[config.mk]
export PLATFORM = ihp-sg13g2
export DESIGN_NAME = xor8_descrambler
export DESIGN_NICKNAME = d
export VERILOG_FILES = /design/src/rtl/xor8_descrambler.sv
export SDC_FILE = /design/constraint.sdc
export NUM_CORES = 1
export LEC_CHECK = 0
export BUFFER_PORTS_ARGS = -buffer_cell sg13g2_buf_4
export CAP_MARGIN = 20
export CORE_UTILIZATION = 45
export CTS_CLUSTER_DIAMETER = 120
export CTS_CLUSTER_SIZE = 4
export DETAILED_ROUTE_END_ITERATION = 6
export PLACE_DENSITY = 0.73
export SLEW_MARGIN = 20
export SYNTH_ARGS = -nofsm -noshare
export SYNTH_HDL_FRONTEND = slang
export SYNTH_SLANG_ARGS = --single-unit
[constraint.sdc]
create_clock -name clk -period 3.21 [get_ports clk]
set_clock_uncertainty 0.15 [all_clocks]
set_input_delay 0 -clock clk [delete_from_list [all_inputs] [get_ports clk]]
set_output_delay 0 -clock clk [all_outputs]
set_load 0.1 [all_outputs]
[src/rtl/xor8_descrambler.sv]
// Byte-wide additive descrambler (x^7 + x^4 + 1). It checks an XOR parity trailer per frame
// and drives a single registered valid/ready output stage.
module xor8_descrambler #(
  parameter logic [6:0] SEED         = 7'h7F,
  parameter bit         CHECK_PARITY = 1'b1
) (
  input  logic       clk,
  input  logic       rst_n,
  input  logic       seed_load,
  input  logic [6:0] seed,
  input  logic       in_valid,
  output logic       in_ready,
  input  logic [7:0] in_data,
  input  logic       in_last,
  output logic       out_valid,
  input  logic       out_ready,
  output logic [7:0] out_data,
  output logic       out_last,
  output logic       out_err,
  output logic [7:0] frame_len
);

  // Eight serial LFSR steps; returns {state after 8 steps, keystream byte with k_0 as LSB}
  function automatic logic [14:0] lfsr_run8(input logic [6:0] s);
    logic [6:0] st;
    logic [7:0] ks;
    logic       k;
    st = s;
    ks = 8'h00;
    for (int i = 0; i < 8; i++) begin
      k     = st[6] ^ st[3];
      ks[i] = k;
      st    = {st[5:0], k};
    end
    return {st, ks};
  endfunction

  // An all-zero seed would lock the LFSR, so it falls back to SEED
  function automatic logic [6:0] seed_guard(input logic [6:0] s);
    return (s == 7'h00) ? SEED : s;
  endfunction

  function automatic logic parity_mismatch(input logic [7:0] trailer, input logic [7:0] acc);
    return |(trailer ^ acc);
  endfunction

  function automatic logic [7:0] sat_inc(input logic [7:0] c);
    return (c == 8'hFF) ? 8'hFF : c + 8'd1;
  endfunction

  logic [6:0] lfsr_r;
  logic [7:0] acc_r;
  logic [7:0] count_r;
  logic       out_valid_r;
  logic [7:0] out_data_r;
  logic       out_last_r;
  logic       out_err_r;
  logic [7:0] frame_len_r;

  logic       in_ready_s;
  logic       accept_s;
  logic [6:0] lfsr_adv_s;
  logic [7:0] ks_s;
  logic [7:0] plain_s;
  logic [6:0] lfsr_nxt_s;

  // Handshake, keystream and next-LFSR selection (seed_load overrides any beat-driven update)
  always_comb begin
    in_ready_s           = !out_valid_r || out_ready;
    accept_s             = in_valid && in_ready_s;
    {lfsr_adv_s, ks_s}   = lfsr_run8(lfsr_r);
    plain_s              = in_data ^ ks_s;
    lfsr_nxt_s           = lfsr_r;
    if (seed_load) begin
      lfsr_nxt_s = seed_guard(seed);
    end else if (accept_s && in_last) begin
      lfsr_nxt_s = SEED;
    end else if (accept_s) begin
      lfsr_nxt_s = lfsr_adv_s;
    end else begin
      lfsr_nxt_s = lfsr_r;
    end
  end

  // Output stage, frame parity accumulator and data-byte counter
  always_ff @(posedge clk or negedge rst_n) begin
    if (!rst_n) begin
      lfsr_r      <= SEED;
      acc_r       <= 8'h00;
      count_r     <= 8'h00;
      out_valid_r <= 1'b0;
      out_data_r  <= 8'h00;
      out_last_r  <= 1'b0;
      out_err_r   <= 1'b0;
      frame_len_r <= 8'h00;
    end else begin
      lfsr_r <= lfsr_nxt_s;
      if (accept_s) begin
        out_valid_r <= 1'b1;
        out_data_r  <= plain_s;
        out_last_r  <= in_last;
        if (in_last) begin
          out_err_r   <= CHECK_PARITY ? parity_mismatch(plain_s, acc_r) : 1'b0;
          frame_len_r <= count_r;
          acc_r       <= 8'h00;
          count_r     <= 8'h00;
        end else begin
          acc_r   <= acc_r ^ plain_s;
          count_r <= sat_inc(count_r);
        end
      end else if (out_ready) begin
        out_valid_r <= 1'b0;
      end else begin
        out_valid_r <= out_valid_r;
      end
    end
  end

  assign in_ready  = in_ready_s;
  assign out_valid = out_valid_r;
  assign out_data  = out_data_r;
  assign out_last  = out_last_r;
  assign out_err   = out_err_r;
  assign frame_len = frame_len_r;

endmodule

==> results of run 1 <==
[flip-flops by register name, summed over array words and instances (netlist names)]
signal and flops:
out_err 1, out_data 8, out_valid 1, lfsr_r 7, acc_r 8, frame_len 8, out_last 1, count_r 8
[metrics by stage]
step | instance area (sq um) | util, % | power (mW) | cells | hold WS (ps)
floorplan | 4015 | - | 1.413 | 225 | -53.25
global placement | 4585 | 53.72 | 1.557 | 270 | 22.68
detailed placement | 4585 | 53.72 | 1.568 | 270 | 25.64
CTS | 5108 | 59.84 | 1.824 | 307 | 23.49
global route | 5108 | 59.84 | 1.899 | 307 | 35.20
finish | 5108 | 59.84 | 1.812 | 307 | 30.70
[synth_stat cells (5+ instances only)]
cell type,n
a21o_1,5
a21oi_1,16
a22oi_1,6
and2_1,7
buf_1,5
dfrbpq_1,42
inv_1,10
mux2_1,13
nand2_1,19
nor2_1,11
nor3_1,8
o21ai_1,24
xnor2_1,23
[layer usage]
| layer | wire length [microns] | vias up | track usage (%) |
|---|---|---|---|
| Metal5 | 0 | - | 0 |
| Metal2 | 3852 | 820 | 16.44 |
| Metal4 | 49 | 0 | 0 |
| Metal3 | 3285 | 10 | 10.05 |
| Metal1 | - | 970 | - |
[final timing paths]
check | to | start | cells past startpoint | slack [ps]
worst max-delay path | lfsr_r[0]$_DFFE_PN1P_ | seed[1] | 8 | 1490
worst min-delay path | acc_r[7]$_DFFE_PN0P_ | in_data[7] | 5 | 30
worst max register to register | lfsr_r[0]$_DFFE_PN1P_ | out_valid$_DFFE_PN0P_ | 8 | 1510
worst min register to register | out_data[5]$_DFFE_PN0P_ | out_data[5]$_DFFE_PN0P_ | 2 | 140
max in group asynchronous | count_r[7]$_DFFE_PN0P_ | rst_n | 4 | 2190
min in group asynchronous | frame_len[5]$_DFFE_PN0P_ | rst_n | 2 | 190
[cell type report]
class                   instances  area, sq um  area share, %
flip-flops and latches         42         2058          40.28
multi-input cells             161         1769          34.64
repair buffers                 79         1063          20.82
clock buffers                   9        130.6          2.558
inverters                      10        54.43          1.066
clock inverters                 6        32.66         0.6394
[logic make-up (layout without fill, tap and decap cells)]
family | Yosys count | after routing | synth area share, %
simple gates | 68 | 68 | 15.32
xor+xnor | 27 | 27 | 9.761
buf+inv | 22 | 104 | 4.700
compound gates | 52 | 52 | 12.60
mux | 14 | 14 | 6.372
flops | 42 | 42 | 51.25
[power groups by stage]
stage | Combinational [mW] | Sequential, mW | Clock (mW)
after global placement | 0.600 | 0.957 | 0
after CTS | 0.635 | 0.952 | 0.237
after detailed placement | 0.607 | 0.961 | 0
after global routing | 0.679 | 0.962 | 0.258
after floorplan | 0.270 | 1.14 | 0
final | 0.630 | 0.951 | 0.231
[what timing repair did]
action / CTS / global route
setup endpoints to repair: 0 / 0
hold buffers: 22 / 0
endpoints found under the hold margin: 29 / 0
[worst register-to-register path, stage by stage (launching register included)]
cell	delay, ps
dfrbpq_1	190
nand2b_2	60
and2_1	130
buf_1	170
buf_1	220
o21ai_1	80
a221oi_1	170
nor2b_1	50
dlygate4sd3_1	370
==> results.md, run 1 <==
* Clk Latency, worst-skew pair at 230 ps
* Clk buf depth at 2
* Switching Share at 31.71%
* Setup bufs post-CTS at 0
* Antenna Cells at 0
* WP data required at 3180 ps
* RePlAce Congestion at about 0.52
* Port buffer count at 40
* Slowest CP cell: dlygate4sd3_1
* Initial Util at between 40 and 50%
* Pwr/cell area at 354.8 nW/um^2
* Tap cells at 0
* Routed Antenna Nets at 0
* Layout area overhead at 27.20%
* Post-DP HPWL at 5.333 mm
* Max incr delay on CP at between 300 and 400 ps
* Core ar. at around 8500 sq um
* Crit path max-delay family: buffers and inverters
* CTS tree: built
* Die area at 16,760 sq um
* Worst slew pin tran at 264.3 ps
* Synth warn at 1
* Number of clock sinks at 42
* Antenna violations before repair at 0
* Placement Setup Slack at 1873 ps
* Synth cell types at 31
* DR iter-0 viols at 93
* DR DRC count at 0
* CTS H-tree depth at 3
* Internal power at approximately 1.2 mW
* CP Max Fanout at 4
* Worst-path clk slew at approximately 40 ps
* Sequential Power Share at 52.5%
* Final setup TNS at 0 ps
* I/O pin cnt at 41
* Syn Area/Cell at 17.85 sq um
* Total number of vias at 1,800
* Root Driver: buf_4
* Rel. slew slack at 89.46%
* DRT Wirelength at slightly above 7 mm
* Most frequent cell on the critical path: dlygate4sd3_1
* Row Count at 24
* Psw at 574.6 uW
* Die H at 129.5 microns
* Wire length per cell at between 20 and 25 microns
* Sequence of cells on the critical path: dlygate4sd3_1, buf_4, or4_1, nor3_1, o21ai_1, dlygate4sd3_1, nor2b_1, dlygate4sd3_1
* Endpoints failing setup at 0
* Worst vdd ir at about 2.8 mV
* CP Data Arrival Time at 1690 ps
* Commonest cells after routing, fill and taps aside: buf_4 (49), dfrbpq_1 (42), o21ai_1 (24)
* Max-fanout violation count at 0
* Total gr overflow at 0
* Slew Limit Fails at 0
* Share of layout cells above drive strength 1 at 16.61%
* Total track usage at roughly 6.4%
* Filler cell count at approximately 460
* Unrepaired setup endpoints after global routing: false
* Fin nets at 324
* Post-synthesis sequential area ratio at 51.25%
* Total CTS buffers at 9
* Vias in the first global route at 1,846
* Max-cap violation count at 0
* Leading area contributor after synthesis: dfrbpq_1
* Startpoint Class: input pin
* Post-CTS Resized at 0
* Status: finished, final reports clean
* Initial DRT Pass Iterations at 4
* Largest net degree at the start of global routing at 9
* Worst Path Buf+Inv at 4
* Synthesized cell area at 4015 sq um
* Crit path capture type: register
* Fmax achieved at 580.2 MHz
* Syn nets at 246
* Clock share of power at 12.7%
* Kind of critical path: in -> reg
* First-pass GRT wire length at 11.70 mm
* Ys flop type: dfrbpq_1
* Leakage at 249.7 nW
* Comb pwr share at 34.8%
* Commonest non-fill, non-tap cell in the layout: buf_4
* Fin. Hold Viols at 0
* Crit share post-route at 53.69%
* Period minus WS final at 1723 ps
* Dominant cells by area after synthesis: dfrbpq_1 (51%), xnor2_1 (8.3%), mux2_1 (5.9%), o21ai_1 (5.4%), a21oi_1 (3.6%)
* Cells after Synth at 225
* Vias/cell at 5.863
* Fin worst setup slack at 1487 ps
* Post-synthesis register bit count at 42
* Hold Path Class: in -> reg
* Die X at about 130 microns
* Yosys top cell area share at 51.25%
Note: power is estimated with default switching activity, not from simulation.
==> run 2, diff against run 1 <==
==> constraint.sdc (replaced) <==
create_clock -name clk -period 1.7 [get_ports clk]
set_clock_uncertainty 0.15 [all_clocks]
set_input_delay 0 -clock clk [delete_from_list [all_inputs] [get_ports clk]]
set_output_delay 0 -clock clk [all_outputs]
set_load 0.1 [all_outputs]
==> results.md, run 2 (synthesized netlist as in run 1, its figures left out) <==
* CP Max Fanout at 6
* CTS tree: built
* Number of clock sinks at 42
* Routed Antenna Nets at 0
* Slowest CP cell: dlygate4sd3_1
* Vias in the first global route at 1,843
* Sequential Power Share at 52.4%
* Rel. slew slack at 90.12%
* Fin. Hold Viols at 0
* Total track usage at 6.448%
* DP Area at 4580 sq um
* Commonest cells after routing, fill and taps aside: buf_4 (49), dfrbpq_1 (41), o21ai_1 (24)
* Period minus WS final at 1509 ps
* Clk Latency, worst-skew pair at 230 ps
* CTS H-tree depth at 3
* Clk buf depth at 2
* Clock share of power at 12.8%
* Tap cells at 0
* Sequence of cells on the critical path: nand2b_2, and3_1, nor2_1, a21oi_1, a22oi_1, dlygate4sd3_1
* WP data required at 1670 ps
* Worst slew pin tran at 247.6 ps
* Max-cap violation count at 0
* Crit path capture type: register
* Total power at roughly 3.4 mW
* Final setup TNS at 0 ps
* Die area at 16,760 sq um
* Startpoint Class: register
* Max-fanout violation count at 0
* Share of layout cells above drive strength 1 at 17.32%
* DR iter-0 viols at 71
* Port buffer count at 40
* Die X at approximately 130 microns
* Post-layout util at 59.82%
* Fin area at around 5000 sq um
* Row Count at 24
* Worst vdd ir at 7.247 mV
* Largest net degree at the start of global routing at 9
* Core ar. at 8535 sq um
* Switching Share at 31.66%
* Endpoints failing setup at 0
* Kind of critical path: reg -> reg
* Commonest non-fill, non-tap cell in the layout: buf_4
* Worst-path clk slew at 50 ps
* DR DRC count at 0
* Initial Util at 47.05%
* Pwr/cell area at between 600 and 700 nW/um^2
* Antenna violations before repair at 0
* Fin nets at 323
* Psw at between 1 and 1.5 mW
* Leakage at 247.4 nW
* Die H at 129.5 microns
* Post-DP HPWL at 5.580 mm
* Total gr overflow at 0
* Worst hold slack at between 4 and 5 ps
* Crit share post-route at 88.79%
* Comb pwr share at 34.8%
* Total CTS buffers at 9
* Max incr delay on CP at 390 ps
* Layout area overhead at 27.16%
* Initial DRT Pass Iterations at 4
* Antenna Cells at 0
* Internal power at 2.346 mW
* First-pass GRT wire length at 11.77 mm
* RePlAce Congestion at 0.5252
* DRT Wirelength at roughly 7.3 mm
* Root Driver: buf_4
* Slew Limit Fails at 0
* Total number of vias at 1,771
* CP Data Arrival Time at around 1500 ps
* Vias/cell at 5.788
* Hold Path Class: in -> reg
* Fmax achieved at approximately 660 MHz
* I/O pin cnt at slightly above 40
* Unrepaired setup endpoints after global routing: false
* Status: finished, final reports clean
* Wire length per cell at 23.75 microns
-- run 2: cell count changes in the layout (fill, tap and decap cells not counted) --
| cell | change |
|---|---|
| nor2_1 | -1 |
| buf_1 | -1 |
| nor2_2 | +1 |
| dfrbpq_2 | +1 |
| dfrbpq_1 | -1 |
-- run 2: layer usage --
metal / track usage [%] / up-vias / wire [microns]
Metal3: 10.60 / 12 / 3388
Metal5: 0 / - / 0
Metal1: - / 957 / -
Metal4: 0 / 0 / 29
Metal2: 15.78 / 802 / 3848
-- run 2: critical path, delay by kind of cell, from the launching register on --
family	cells	cell delay, ps
flip-flops	1	200
buffers and inverters	1	390
AO/OA/AOI/OAI	2	200
AND/OR/NAND/NOR	3	460
-- run 2: path summary, 6_finish.rpt --
check,endpoint,from,slack [ps],depth (start not counted)
min in group asynchronous,out_data[5]$_DFFE_PN0P_,rst_n,170,2
min reg2reg,out_data[3]$_DFFE_PN0P_,out_data[3]$_DFFE_PN0P_,140,2
max reg2reg,lfsr_r[6]$_DFFE_PN1P_,out_valid$_DFFE_PN0P_,190,6
max in group asynchronous,out_data[1]$_DFFE_PN0P_,rst_n,690,4
max,lfsr_r[6]$_DFFE_PN1P_,out_valid$_DFFE_PN0P_,190,6
min,out_data[5]$_DFFE_PN0P_,in_data[5],5,4
-- run 2: metrics by stage --
| stage | setup WS [ps] | instances |
|---|---|---|
| detailed placement | 336.1 | 269 |
| CTS | 101.3 | 306 |
| finish | 190.6 | 306 |
| floorplan | 97.04 | 225 |
| global route | 60.59 | 306 |
| global placement | 378.0 | 269 |
-- run 2: repair_timing --
action	4_1_cts	5_1_grt
setup buffers	0	0
hold endpoints to repair	25	0
gates resized for setup	0	1
hold buffers	22	0
setup endpoints to repair	0	1
-- run 2: cell type report --
type | count | area (sq um)
Clock inverter | 6 | 32.66
Multi-Input combinational cell | 161 | 1773
Inverter | 10 | 54.43
Fill cell | 459 | 3429
Clock buffer | 9 | 130.6
Sequential cell | 42 | 2059
Timing Repair Buffer | 78 | 1056
-- run 2: power groups by stage --
stage                     registers, mW  clock network [mW]  logic (mW)
after floorplan                    2.16                   0       0.510
after global placement             1.81                   0        1.13
after detailed placement           1.82                   0        1.15
after CTS                          1.80               0.450        1.21
after global routing               1.82               0.490        1.29
final                              1.80               0.439        1.20
